$ cat config.mk
export PLATFORM = asap7
export DESIGN_NAME = csr_trap_cause
export DESIGN_NICKNAME = d
export VERILOG_FILES = /design/src/rtl/csr_trap_cause.sv
export SDC_FILE = /design/constraint.sdc
export NUM_CORES = 1
export LEC_CHECK = 0
export ABC_AREA = 1
export BUFFER_PORTS_ARGS = -buffer_cell BUFx3_ASAP7_75t_R
export CAP_MARGIN = 40
export CORE_MARGIN = 1
export CORE_UTILIZATION = 44
export CORNER = TC
export DETAILED_ROUTE_END_ITERATION = 7
export GPL_TIMING_DRIVEN = 0
export PLACE_DENSITY = 0.79
export SYNTH_ARGS = -nofsm -noshare
export SYNTH_HDL_FRONTEND = slang
export SYNTH_SLANG_ARGS = --single-unit
export TNS_END_PERCENT = 50
$ cat constraint.sdc
# times in ps, capacitances in fF
create_clock -name clk_i -period 260 [get_ports clk_i]
set_input_delay 26 -clock clk_i [delete_from_list [all_inputs] [get_ports clk_i]]
set_output_delay 26 -clock clk_i [all_outputs]
set_load 3 [all_outputs]
$ cat src/rtl/csr_trap_cause.sv
// Machine trap-cause unit: mcause/mtval CSRs, exception/interrupt prioritisation and trap FSM.
// Optional trap counter at 12'h7C0 is built only when CSR_TRAP_COUNT_EN is defined.
module csr_trap_cause #(
  parameter int NUM_EXC = 6,
  parameter int NUM_IRQ = 3,
  parameter int CODE_W  = 5,
  parameter logic [NUM_EXC*CODE_W-1:0] EXC_CODE_LUT = {5'd5, 5'd11, 5'd3, 5'd2, 5'd1, 5'd0},
  parameter logic [NUM_IRQ*CODE_W-1:0] IRQ_CODE_LUT = {5'd7, 5'd3, 5'd11},
  parameter logic [11:0] MCAUSE_ADDR = 12'h342,
  parameter logic [11:0] MTVAL_ADDR  = 12'h343
) (
  input  logic               clk_i,
  input  logic               rst_i,
  input  logic               en_i,
  input  logic [11:0]        addr_i,
  input  logic [31:0]        set_i,
  input  logic [31:0]        clear_i,
  output logic               ack_o,
  output logic [31:0]        rdata_o,
  input  logic [NUM_EXC-1:0] exc_valid_i,
  input  logic [31:0]        exc_tval_i,
  input  logic [NUM_IRQ-1:0] irq_pending_i,
  input  logic               irq_take_i,
  input  logic               mret_i,
  output logic               trap_o,
  output logic               in_trap_o,
  output logic               double_fault_o,
  output logic [31:0]        mcause_o,
  output logic [31:0]        mtval_o
);

  localparam logic [1:0] ST_RUN   = 2'd0;
  localparam logic [1:0] ST_TRAP  = 2'd1;
  localparam logic [1:0] ST_FAULT = 2'd2;

  logic [1:0]        state_q, state_d;
  logic              int_q, int_d;
  logic [CODE_W-1:0] code_q, code_d;
  logic [31:0]       mtval_q, mtval_d;
  logic              trap_q, trap_d;
  logic              dfault_q, dfault_d;

  logic              sel_mcause, sel_mtval;
  logic              exc_any, irq_any, cap_exc, cap_irq;
  logic [CODE_W-1:0] exc_code, irq_code;
  logic              int_wr;
  logic [CODE_W-1:0] code_wr;
  logic [31:0]       mtval_wr;

  // Scan high to low so the lowest set index is the last assignment and wins.
  always_comb begin
    exc_code = '0;
    for (int i = NUM_EXC - 1; i >= 0; i--) begin
      if (exc_valid_i[i]) exc_code = EXC_CODE_LUT[i*CODE_W +: CODE_W];
    end
  end

  always_comb begin
    irq_code = '0;
    for (int j = NUM_IRQ - 1; j >= 0; j--) begin
      if (irq_pending_i[j]) irq_code = IRQ_CODE_LUT[j*CODE_W +: CODE_W];
    end
  end

  assign exc_any = |exc_valid_i;
  assign irq_any = irq_take_i && (|irq_pending_i) && !exc_any;
  assign cap_exc = (state_q == ST_RUN) && exc_any;
  assign cap_irq = (state_q == ST_RUN) && irq_any;

  assign sel_mcause = en_i && (addr_i == MCAUSE_ADDR);
  assign sel_mtval  = en_i && (addr_i == MTVAL_ADDR);

  assign int_wr   = (int_q & ~clear_i[31]) | set_i[31];
  assign code_wr  = (code_q & ~clear_i[CODE_W-1:0]) | set_i[CODE_W-1:0];
  assign mtval_wr = (mtval_q & ~clear_i) | set_i;

  always_comb begin
    mcause_o              = '0;
    mcause_o[31]          = int_q;
    mcause_o[CODE_W-1:0]  = code_q;
  end

  assign mtval_o        = mtval_q;
  assign trap_o         = trap_q;
  assign in_trap_o      = (state_q == ST_TRAP) || (state_q == ST_FAULT);
  assign double_fault_o = dfault_q;

  // Hardware capture takes precedence over a same-cycle CSR write.
  always_comb begin
    int_d   = int_q;
    code_d  = code_q;
    mtval_d = mtval_q;
    if (cap_exc) begin
      int_d   = 1'b0;
      code_d  = exc_code;
      mtval_d = exc_tval_i;
    end else if (cap_irq) begin
      int_d   = 1'b1;
      code_d  = irq_code;
      mtval_d = '0;
    end else begin
      if (sel_mcause) begin
        int_d  = int_wr;
        code_d = code_wr;
      end
      if (sel_mtval) mtval_d = mtval_wr;
    end
  end

  always_comb begin
    state_d  = state_q;
    dfault_d = dfault_q;
    trap_d   = cap_exc || cap_irq;
    case (state_q)
      ST_RUN: begin
        if (cap_exc || cap_irq) state_d = ST_TRAP;
      end
      ST_TRAP: begin
        if (mret_i) begin
          state_d = ST_RUN;
        end else if (exc_any) begin
          state_d  = ST_FAULT;
          dfault_d = 1'b1;
        end
      end
      ST_FAULT: state_d = ST_FAULT;
      default:  state_d = ST_RUN;
    endcase
  end

  always_ff @(posedge clk_i or posedge rst_i) begin
    if (rst_i) begin
      state_q  <= ST_RUN;
      int_q    <= 1'b0;
      code_q   <= '0;
      mtval_q  <= '0;
      trap_q   <= 1'b0;
      dfault_q <= 1'b0;
    end else begin
      state_q  <= state_d;
      int_q    <= int_d;
      code_q   <= code_d;
      mtval_q  <= mtval_d;
      trap_q   <= trap_d;
      dfault_q <= dfault_d;
    end
  end

`ifdef CSR_TRAP_COUNT_EN
  localparam logic [11:0] CNT_ADDR = 12'h7C0;
  logic        sel_cnt;
  logic [15:0] cnt_q, cnt_d;

  assign sel_cnt = en_i && (addr_i == CNT_ADDR);

  // Increment on the trap_o pulse, saturating; it also overrides a same-cycle write.
  always_comb begin
    cnt_d = cnt_q;
    if (trap_q) begin
      if (cnt_q != 16'hFFFF) cnt_d = cnt_q + 16'd1;
    end else if (sel_cnt) begin
      cnt_d = (cnt_q & ~clear_i[15:0]) | set_i[15:0];
    end
  end

  always_ff @(posedge clk_i or posedge rst_i) begin
    if (rst_i) cnt_q <= '0;
    else       cnt_q <= cnt_d;
  end

  assign ack_o = sel_mcause || sel_mtval || sel_cnt;

  always_comb begin
    rdata_o = '0;
    if (sel_mcause)     rdata_o = mcause_o;
    else if (sel_mtval) rdata_o = mtval_q;
    else if (sel_cnt)   rdata_o = {16'b0, cnt_q};
  end
`else
  assign ack_o = sel_mcause || sel_mtval;

  always_comb begin
    rdata_o = '0;
    if (sel_mcause)     rdata_o = mcause_o;
    else if (sel_mtval) rdata_o = mtval_q;
  end
`endif

endmodule

# After elaboration in Yosys (flattened, before gate mapping)
# Index checks and enable logic that the tools add are counted.
# word_totals
reg_bits	42
in_bits	122
output_inout_bits	100
word_cells	63
# op_classes
n_eq_ne	6
muxes	24
n_bitwise	10
n_reduce_logical	17
# op_table
operator	count
2-to-1 mux 32 bit	5
2-to-1 mux 5 bit	10
AND 32 bit	1
inverter 32 bit	1
bitwise OR 32 bit	1
== test 12 x 10 -> 1 bit, second input constant	2
logical AND 1 bit	6
2-to-1 mux 2 bit	3
2-to-1 mux 3 bit	2
one-hot mux 2 bit (3 select lines)	1
nonzero test 3 bit	2
OR reduction 6 bit	1
AND 5 bit	1
inverter 5 bit	1
bitwise OR 5 bit	1
logical OR 1 bit	3
2-to-1 mux 1 bit	3
!= test 3 bit, second input constant	1
AND reduction 3 bit	1
OR reduction 3 bit	1
== test 2 x 1 -> 1 bit, second input constant	1
== test 2 bit, second input constant	1
logical NOT 2 bit	1
!= test 2 bit, second input constant	1
other kinds (5)	6

# Longest topological paths before layout
# Gate-level depths: netlist of the first run.
# depth
word_depth	7
ltp_mapped	9

# Worst setup path after synthesis of the first run
# Ideal clock, no wire load.
# synth_timing
path_kind	register -> register
from	register state_q[0]
to	register mtval_q[11], in the netlist mtval_o[11]
setup_ps	25.3
arrival_time_ps	256.9
required_time_ps	234.7
path_slack_ps	-22.3
path_stages_with_launch	8
n_path_buf	1
path_cell_list	DFFASRHQNx1 NAND3x1 NOR2x2 INVx2 NAND2x2 NOR2x2 BUFx4f OAI21x1
# synth_via
elab_chain_cells	4
# synth_rtl
element	line_no	source
start, declared	36	logic [1:0] state_q, state_d;
start signal, assigned	140	state_q <= state_d;
logical NOT 2 bit *	67, 68	
logical AND 1 bit	68	assign cap_irq = (state_q == ST_RUN) && irq_any;
2-to-1 mux 32 bit	97	end else if (cap_irq) begin
2-to-1 mux 32 bit	93	if (cap_exc) begin
end signal, assigned	143	mtval_q <= mtval_d;
end, declared	39	logic [31:0] mtval_q, mtval_d;
# Every way passes the cells marked *; elsewhere a longest branch is shown, timed or not.
# A chain may end at the register's enable or synchronous reset.

# Worst setup path after layout of the first run
# layout_timing
from	register state_q[0]
to	register mtval_q[19], in the netlist mtval_o[19]
# Same word-level chain as after synthesis.

==> flow_summary.yaml, run 1 <==
critical_path:
  cp-startpoint: "state_q[0]$_DFFE_PP0P_"
  r2r_end: "mtval_o[19]$_DFFE_PP0P_"
  critPathMaxFanout: 7
  critical-path-top-delay-family: "simple AND/OR/NAND/NOR gates"
  critPathKind: "flop to flop"
  slowest_stage: "DFFASRHQNx1"
  required_ps: 300
  regToRegStartpoint: "state_q[0]$_DFFE_PP0P_"
  worst_setup_path_end_kind: "flop"
  endpoint: "mtval_o[19]$_DFFE_PP0P_"
  path_depth: 7
  setup.worst_path.start_class: "flop"
  max_stage_delay_ps: 75
  path_cells: "NAND3x1 -> NOR2x2 -> BUFx6f -> NOR2x2 -> BUFx3 -> NAND3x1 -> OAI21x1"
  arrival_ps: 309
  rrSetupSlack_ps: -8
  critPathBufInv: 2
  r2r_cells: 7
routing:
  first_pass_iters: 4
  routedWlPerCell_um: 2.02
  drtIter0Drc: 67
  drc: 0
  drtAntennaViolNets: 0
  route.vias.total: 5577
  drt-total-wl_um: 1810
  viasPerCell: 6.21
  dr_wl_m4_um: 235
  m2_length_um: 622
  wl_m3_um: 834
global_routing:
  grt_pass1_wl_um: 2670
  grt_pass1_vias: 5344
  grt-ovfl-total: 0
  grt_max_degree: 31
  grt_usage: 0.116
sta:
  rsz0062_at_grt: "true"
  post-route-period-util: 1.03
  clock.fmax_mhz: 3730
  holdWs_ps: -0.171
  period_needed_ps: 268
  tightest_slew_ps: 90.1
  skew_ps: 4.18
  fin_ws_ps: -8.21
  finalSetupViolations: 36
  hold_violations: 1
  slew_viol_final: 0
  tns_ps: -192
  relSlewSlack: 0.719
synthesis:
  synth_async_sr_flop_share: 1.00
  syn_avg_cell_area_um2: 0.117
  synth_top_area_frac: 0.266
  ys_warn_count: 1
  ys_ff_latch: 42
  syn_area_um2: 59.9
  postSynthCellCount: 511
  ys_top_cells_by_area: "DFFASRHQNx1 27%, OAI21x1 14%, NAND3x1 9.4%"
  yosysTopAreaCell: "DFFASRHQNx1"
  synth-main-ff-cell: "DFFASRHQNx1"
  netlist_top_cells_count: "86 x INVx1, 72 x OAI21x1, 48 x BUFx2"
  yosysSeqAreaShare: 0.266
  synth.distinct_cells: 24
  yosysMostFrequentCell: "INVx1"
floorplan:
  rows: 42
  dieWidth_um: 13.7
  die_h_um: 13.7
  pin_count: 222
  die_area_um2: 187
  core_um2: 132
  initial_core_util: 0.455
power_and_ir_drop:
  power_density_mw_per_mm2: 21900
  seqPwrFrac: 0.202
  p_leak_nw: 74.1
  pwr-share-clk: 0.058
  ir_drop_mv: 5.99
  power_switching_mw: 0.931
  intPower_mw: 0.987
  p_sw_frac: 0.486
  combinationalPowerShare: 0.740
clocking:
  h-tree-depth: 2
  cts_made_buffers: 5
  clk_latency_ps: 59
  ctsRootBufferMaster: "BUFx4"
  clockBufferDepth: 2
  cts.sinks: 42
  clk_pin_slew_ps: 27
  cts_tree: "built"
finish:
  area_growth_pct: 46.3
  fill_cells: 730
  drive_gt1_frac: 0.464
  fin_util: 0.665
  nNetsFinal: 935
  antenna-diode-count: 0
job:
  maxCapViolations: 0
place:
  pre_cts_ws_ps: -46.4
  dp_hpwl_um: 1430
  port_buffers: 195
  place.gp.congestion: 0.563
status:
  outcome: "complete, but fails checks"
  failed_checks: "hold timing, setup timing"
min_path:
  hp-class: "input pin to flop"
-- power groups by stage --
stage	logic (mW)	clock network (mW)	registers [mW]
global route	1.47	0.118	0.394
finish	1.42	0.112	0.388
global placement	1.23	0	0.395
CTS	1.39	0.112	0.388
detailed placement	1.25	0	0.397
floorplan	0.948	0	0.392
-- repair_timing --
item,in CTS,in global routing
gates resized for setup,21,9
pin swaps,4,8
setup buffers,17,4
endpoints found under the setup margin,40,48
hold buffers,2,3
endpoints found under the hold margin,12,3
gates cloned,6,1
-- state kept, by name, indices dropped and copies added, names as in the netlist --
name / cells
code_q: 5
double_fault_o: 1
int_q: 1
mtval_o: 32
state_q: 2
trap_o: 1
-- cells in the final DEF, fill, tap and decap left out, types with 5 or more instances in the layout --
cell type / n
AND2x2: 5
OA21x2: 25
NAND2x1: 21
OR2x2: 38
BUFx2: 49
DFFASRHQNx1: 42
AOI21x1: 45
TIEHIx1: 42
TIELOx1: 26
BUFx6f: 14
AO21x1: 13
NOR2x1: 12
OAI21x1: 72
BUFx3: 216
INVx1: 85
NAND3x1: 32
NOR2x2: 9
BUFx4: 5
AND3x1: 41
-- routing by layer --
layer	up-vias	GRT usage	part of all wire
M1	2157	-	-
M2	2869	0.254	0.34
M3	430	0.229	0.46
M4	119	0.0403	0.13
M5	2	0.0434	0.065
M6	0	0	0
M7	-	0	0
-- per-stage QoR --
stage | power, mW | instance area [um^2] | std cells | hold slack (ps)
after floorplan | 1.34 | 62.9 | 577 | 46.6
after global placement | 1.63 | 82.4 | 856 | 67.4
after detailed placement | 1.64 | 82.7 | 857 | 40.7
after CTS | 1.89 | 86.6 | 890 | 0.907
after global routing | 1.98 | 87.6 | 898 | 0.318
final | 1.92 | 87.6 | 898 | -0.171
-- worst reg2reg max path, stage by stage, from the launching register on --
cell,delay (ps)
DFFASRHQNx1,75
NAND3x1,37
NOR2x2,32
BUFx6f,29
NOR2x2,22
BUFx3,30
NAND3x1,13
OAI21x1,10
-- logic make-up (layout without fill, tap and decap cells) --
logic type / after synthesis / after routing / share of synthesized area
flops: 42 / 42 / 0.266
xor+xnor: 1 / 1 / 0.00268
simple gates: 167 / 169 / 0.302
compound gates: 155 / 155 / 0.290
buf+inv: 144 / 379 / 0.139
other cells: 2 / 68 / 0.00146
-- worst min-delay path by stage --
stage | from | end | cells past startpoint
2_1_floorplan | exc_valid_i[4] | code_q[3]$_DFFE_PP0P_ | 3
3_3_place_gp | exc_tval_i[12] | mtval_o[12]$_DFFE_PP0P_ | 4
3_5_place_dp | rst_i | mtval_o[28]$_DFFE_PP0P_ | 2
4_1_cts | exc_tval_i[9] | mtval_o[9]$_DFFE_PP0P_ | 4
5_1_grt | exc_tval_i[15] | mtval_o[15]$_DFFE_PP0P_ | 4
6_report | mret_i | double_fault_o$_DFFE_PP0P_ | 3
-- cell type report --
| type | instances | area, um^2 | area share |
|---|---|---|---|
| clock inverters | 1 | 0.0729 | 0.000833 |
| multi-input cells | 325 | 36.4 | 0.415 |
| flip-flops and latches | 42 | 15.9 | 0.182 |
| repair buffers | 227 | 20.5 | 0.235 |
| tie cells | 68 | 2.97 | 0.0340 |
| plain buffers | 55 | 4.61 | 0.0526 |
| clock buffers | 7 | 0.656 | 0.00749 |
| inverters | 89 | 3.97 | 0.0453 |
| well taps | 84 | 2.45 | 0.0280 |
Note: power is estimated with default switching activity, not from simulation.
==> inputs of run 2 (changes only) <==
Settings changed: GPL_TIMING_DRIVEN 0 to default, SETUP_SLACK_MARGIN from default to 40.0.
==> flow_summary.yaml, run 2 (synthesized netlist as in run 1, its figures left out) <==
floorplan:
  die_area_um2: 187
  core_um2: 132
  die_h_um: 13.7
  pin_count: 222
  rows: 42
  initial_core_util: 0.455
  dieWidth_um: 13.7
finish:
  fill_cells: 715
  final_common_cell: "BUFx3"
  nNetsFinal: 890
  antenna-diode-count: 0
  final_cell_mix: "219 x BUFx3, 80 x INVx1, 72 x OAI21x1"
  area_growth_pct: 41.0
  instances_no_fill: 853
  largest_reg_flops: 32
  drive_gt1_frac: 0.434
place:
  place_inst: 826
  place.gp.congestion: 0.577
  port_buffers: 195
  dp_hpwl_um: 1360
routing:
  first_pass_iters: 2
  drc: 0
  route.vias.total: 5415
  drtAntennaViolNets: 0
  drtIter0Drc: 77
  routedWlPerCell_um: 1.98
  viasPerCell: 6.35
  drt-total-wl_um: 1690
global_routing:
  grtUsagem3: 0.206
  grt_max_degree: 43
  m2_usage: 0.241
  grt_pass1_vias: 5214
  grt-ovfl-total: 0
  top_usage_layer: "M2"
  grt_use_m4: 0.0444
  grt_usage: 0.107
  grt_pass1_wl_um: 2540
job:
  maxCapViolations: 0
sta:
  finalSetupViolations: 0
  slew_viol_final: 0
  period_needed_ps: 250
  post-route-period-util: 0.963
  hold_violations: 0
  tightest_slew_ps: 189
  holdWs_ps: 3.66
  skew_ps: 3.40
  relSlewSlack: 0.409
  clock.fmax_mhz: 3990
  rsz0062_at_grt: "true"
clocking:
  clk_pin_slew_ps: 24
  cts_hold_buffers: 0
  h-tree-depth: 2
  cts_tree: "built"
  clk_latency_ps: 57
  clockBufferDepth: 2
  ctsRootBufferMaster: "BUFx4"
  cts.sinks: 42
  cts_made_buffers: 5
critical_path:
  critical_path.most_common_cell: "OAI21x1"
  r2r_cells: 7
  slowest_stage: "DFFASRHQNx1"
  critPathBufInv: 2
  required_ps: 299
  critPathKind: "flop to flop"
  r2r_end: "mtval_o[15]$_DFFE_PP0P_"
  setup.worst_path.start_class: "flop"
  critical-path-top-delay-family: "flip-flops"
  rrSetupSlack_ps: 10
  regToRegStartpoint: "state_q[0]$_DFFE_PP0P_"
  max_stage_delay_ps: 75
  critPathMaxFanout: 7
  path_cells: "NAND3x1 -> NOR2x2 -> BUFx6f -> BUFx12f -> AOI21x1 -> OAI21x1 -> OAI21x1"
  arrival_ps: 289
  worst_setup_path_end_kind: "flop"
status:
  outcome: "completed"
power_and_ir_drop:
  combinationalPowerShare: 0.714
  ir_drop_mv: 7.11
  p_sw_frac: 0.477
  seqPwrFrac: 0.213
  power_density_mw_per_mm2: 21900
  intPower_mw: 0.966
  pwr-share-clk: 0.073
  power_switching_mw: 0.882
  p_leak_nw: 71.4
min_path:
  min_to: "mtval_o[23]$_DFFE_PP0P_"
  hp-class: "input pin to flop"
  min_path_cells: 4
  worstHoldStart: "exc_tval_i[23]"
-- run 2: per-stage QoR --
stage / power [mW] / setup WS (ps) / utilization / instance area, um^2 / setup TNS (ps)
after floorplan: 1.34 / -18.2 / - / 62.9 / -321
after global placement: 1.61 / 8.54 / 0.613 / 80.7 / 0
after detailed placement: 1.63 / 2.71 / 0.613 / 80.7 / 0
after CTS: 1.80 / 13.5 / 0.629 / 82.8 / 0
after global routing: 1.92 / 2.32 / 0.641 / 84.4 / 0
final: 1.85 / 9.69 / 0.641 / 84.4 / 0
-- run 2: area by class of cell --
| class | instances | area [um^2] | area share |
|---|---|---|---|
| clock buffers | 8 | 1.04 | 0.0123 |
| inverters | 89 | 4.04 | 0.0478 |
| multi-input cells | 324 | 35.8 | 0.423 |
| flip-flops and latches | 42 | 15.9 | 0.189 |
| well taps | 84 | 2.45 | 0.0290 |
| tie cells | 68 | 2.97 | 0.0352 |
| repair buffers | 238 | 22.2 | 0.264 |
-- run 2: power by group through the flow --
stage | Sequential (mW) | Clock (mW) | Combinational, mW
after floorplan | 0.392 | 0 | 0.948
after global placement | 0.395 | 0 | 1.21
after detailed placement | 0.395 | 0 | 1.23
after CTS | 0.392 | 0.136 | 1.28
after global routing | 0.400 | 0.141 | 1.38
final | 0.394 | 0.134 | 1.32
-- run 2: worst max-delay path by stage --
stage	start	to	slack (ps)	depth (start not counted)
after detailed placement	state_q[0]$_DFFE_PP0P_	code_q[0]$_DFFE_PP0P_	3	7
after global routing	state_q[0]$_DFFE_PP0P_	mtval_o[18]$_DFFE_PP0P_	2	7
final	state_q[0]$_DFFE_PP0P_	mtval_o[15]$_DFFE_PP0P_	10	7
after CTS	state_q[0]$_DFFE_PP0P_	mtval_o[5]$_DFFE_PP0P_	14	7
after floorplan	state_q[0]$_DFFE_PP0P_	code_q[0]$_DFFE_PP0P_	-18	7
after global placement	state_q[0]$_DFFE_PP0P_	code_q[0]$_DFFE_PP0P_	9	7
-- run 2: layer usage --
| layer | up-vias | wire length (um) |
|---|---|---|
| M7 | - | 0 |
| M1 | 2070 | - |
| M2 | 2816 | 585 |
| M6 | 0 | 0 |
| M4 | 104 | 249 |
| M3 | 423 | 760 |
| M5 | 2 | 91 |
-- run 2: worst min-delay path: stages --
cell	delay, ps
BUFx3	14
OR2x2	22
OAI21x1	8
OAI21x1	8
-- run 2: repair_timing --
action                                  4_1_cts  5_1_grt
setup buffers                                 5       11
endpoints found under the setup margin       64       73
gates cloned                                  2        1
pin swaps                                     4       11
resized for setup                            10       14
==> inputs of run 3 (changes only) <==
==> constraint.sdc (replaced) <==
# times in ps, capacitances in fF
create_clock -name clk_i -period 260 [get_ports clk_i]
set_input_delay 52 -clock clk_i [delete_from_list [all_inputs] [get_ports clk_i]]
set_output_delay 52 -clock clk_i [all_outputs]
set_load 3 [all_outputs]
==> flow_summary.yaml, run 3 (synthesized netlist as in run 1, its figures left out) <==
finish:
  largest_reg_flops: 32
  fin_util: 0.710
  fill_cells: 679
  final_common_cell: "BUFx3"
  drive_gt1_frac: 0.522
  antenna-diode-count: 0
  final_cell_mix: "192 x BUFx3, 72 x OAI21x1, 71 x BUFx6f"
  nNetsFinal: 929
  area_growth_pct: 56.2
  instances_no_fill: 892
sta:
  tightest_slew_ps: 99.7
  slew_viol_final: 0
  skew_ps: 2.95
  post-route-period-util: 1.02
  tns_ps: -55.1
  period_needed_ps: 266
  hold_violations: 0
  finalSetupViolations: 29
  clock.fmax_mhz: 3760
  relSlewSlack: 0.688
  holdWs_ps: 8.19
  rsz0062_at_grt: "true"
  fin_ws_ps: -5.67
clocking:
  cts_tree: "built"
  ctsRootBufferMaster: "BUFx4"
  h-tree-depth: 2
  clk_latency_ps: 57
  cts_hold_buffers: 0
  clk_pin_slew_ps: 24
  clockBufferDepth: 2
  cts_made_buffers: 5
  cts.sinks: 42
routing:
  drt-total-wl_um: 1850
  drtIter0Drc: 66
  drtAntennaViolNets: 0
  wl_m3_um: 879
  dr_wl_m4_um: 238
  drc: 0
  m2_length_um: 615
  viasPerCell: 6.51
  routedWlPerCell_um: 2.07
  route.vias.total: 5804
  first_pass_iters: 2
floorplan:
  die_h_um: 13.7
  pin_count: 222
  rows: 42
  dieWidth_um: 13.7
  core_um2: 132
  die_area_um2: 187
  initial_core_util: 0.455
power_and_ir_drop:
  intPower_mw: 1.14
  combinationalPowerShare: 0.743
  power_switching_mw: 0.961
  p_leak_nw: 87.6
  power_density_mw_per_mm2: 22500
  ir_drop_mv: 8.19
  seqPwrFrac: 0.195
  p_sw_frac: 0.457
  pwr-share-clk: 0.062
critical_path:
  critPathMaxFanout: 4
  arrival_ps: 214
  critPathBufInv: 2
  worst_setup_path_end_kind: "primary output"
  max_stage_delay_ps: 65
  path_cells: "INVx2 -> AND3x1 -> OR2x2 -> BUFx6f"
  required_ps: 208
  r2r_cells: 9
  critical-path-top-delay-family: "flip-flops"
  setup.worst_path.start_class: "flop"
  critPathKind: "flop to primary output"
  slowest_stage: "DFFASRHQNx1"
  regToRegStartpoint: "state_q[1]$_DFFE_PP0P_"
  rrSetupSlack_ps: -3
  r2r_end: "mtval_o[16]$_DFFE_PP0P_"
  path_depth: 4
place:
  place_inst: 841
  place.gp.congestion: 0.576
  dp_hpwl_um: 1370
  pre_cts_ws_ps: -16.5
  port_buffers: 195
global_routing:
  grt_max_degree: 27
  grt_pass1_wl_um: 2740
  grt_pass1_vias: 5677
  grt_usage: 0.116
  grt-ovfl-total: 0
min_path:
  hp-class: "input pin to async pin"
status:
  outcome: "complete, but fails checks"
  failed_checks: "setup timing"
job:
  maxCapViolations: 0
## run 3: changes by cell type in the layout (fill, tap and decap cells not counted), sizes merged
cell	change
BUF	+39
## run 3: metrics by stage
stage	cell area (um^2)	total power [mW]
after floorplan	63.3	1.34
after detailed placement	82.7	1.66
after global routing	93.5	2.18
after global placement	82.7	1.64
final	93.5	2.10
after CTS	89.5	1.96
## run 3: power by group through the flow
stage,logic (mW),registers [mW],clock network (mW)
finish,1.56,0.411,0.130
global route,1.63,0.416,0.137
CTS,1.42,0.409,0.132
detailed placement,1.27,0.396,0
global placement,1.25,0.394,0
floorplan,0.949,0.392,0
## run 3: how the worst max path moves through the flow
stage / slack [ps] / start / to
final: -6 / mtval_o[4]$_DFFE_PP0P_ / rdata_o[4]
after global routing: -14 / state_q[0]$_DFFE_PP0P_ / mtval_o[25]$_DFFE_PP0P_
after CTS: -5 / mtval_o[3]$_DFFE_PP0P_ / rdata_o[3]
after detailed placement: -17 / addr_i[8] / rdata_o[2]
after global placement: -11 / addr_i[9] / rdata_o[3]
after floorplan: -18 / state_q[0]$_DFFE_PP0P_ / code_q[0]$_DFFE_PP0P_
## run 3: area by class of cell
type / count / area (um^2) / area share
flip-flops and latches: 42 / 15.9 / 0.170
tie cells: 68 / 2.97 / 0.0318
repair buffers: 277 / 29.9 / 0.320
clock buffers: 8 / 0.962 / 0.0103
well taps: 84 / 2.45 / 0.0262
multi-input cells: 324 / 36.7 / 0.392
inverters: 89 / 4.62 / 0.0494
## run 3: timing repair
action / CTS / global route
setup buffers: 14 / 20
cloned: 6 / 3
endpoints found under the setup margin: 109 / 111
gates resized for setup: 107 / 37
pin swaps: 33 / 21
## run 3: routing by layer
metal  global-route usage  vias to the layer above  share of wire
M1                      -                     2147              -
M2                  0.251                     3037           0.33
M3                  0.234                      492           0.48
M4                 0.0366                      126           0.13
M5                 0.0425                        2          0.063
M6                      0                        0              0
M7                      0                        -              0
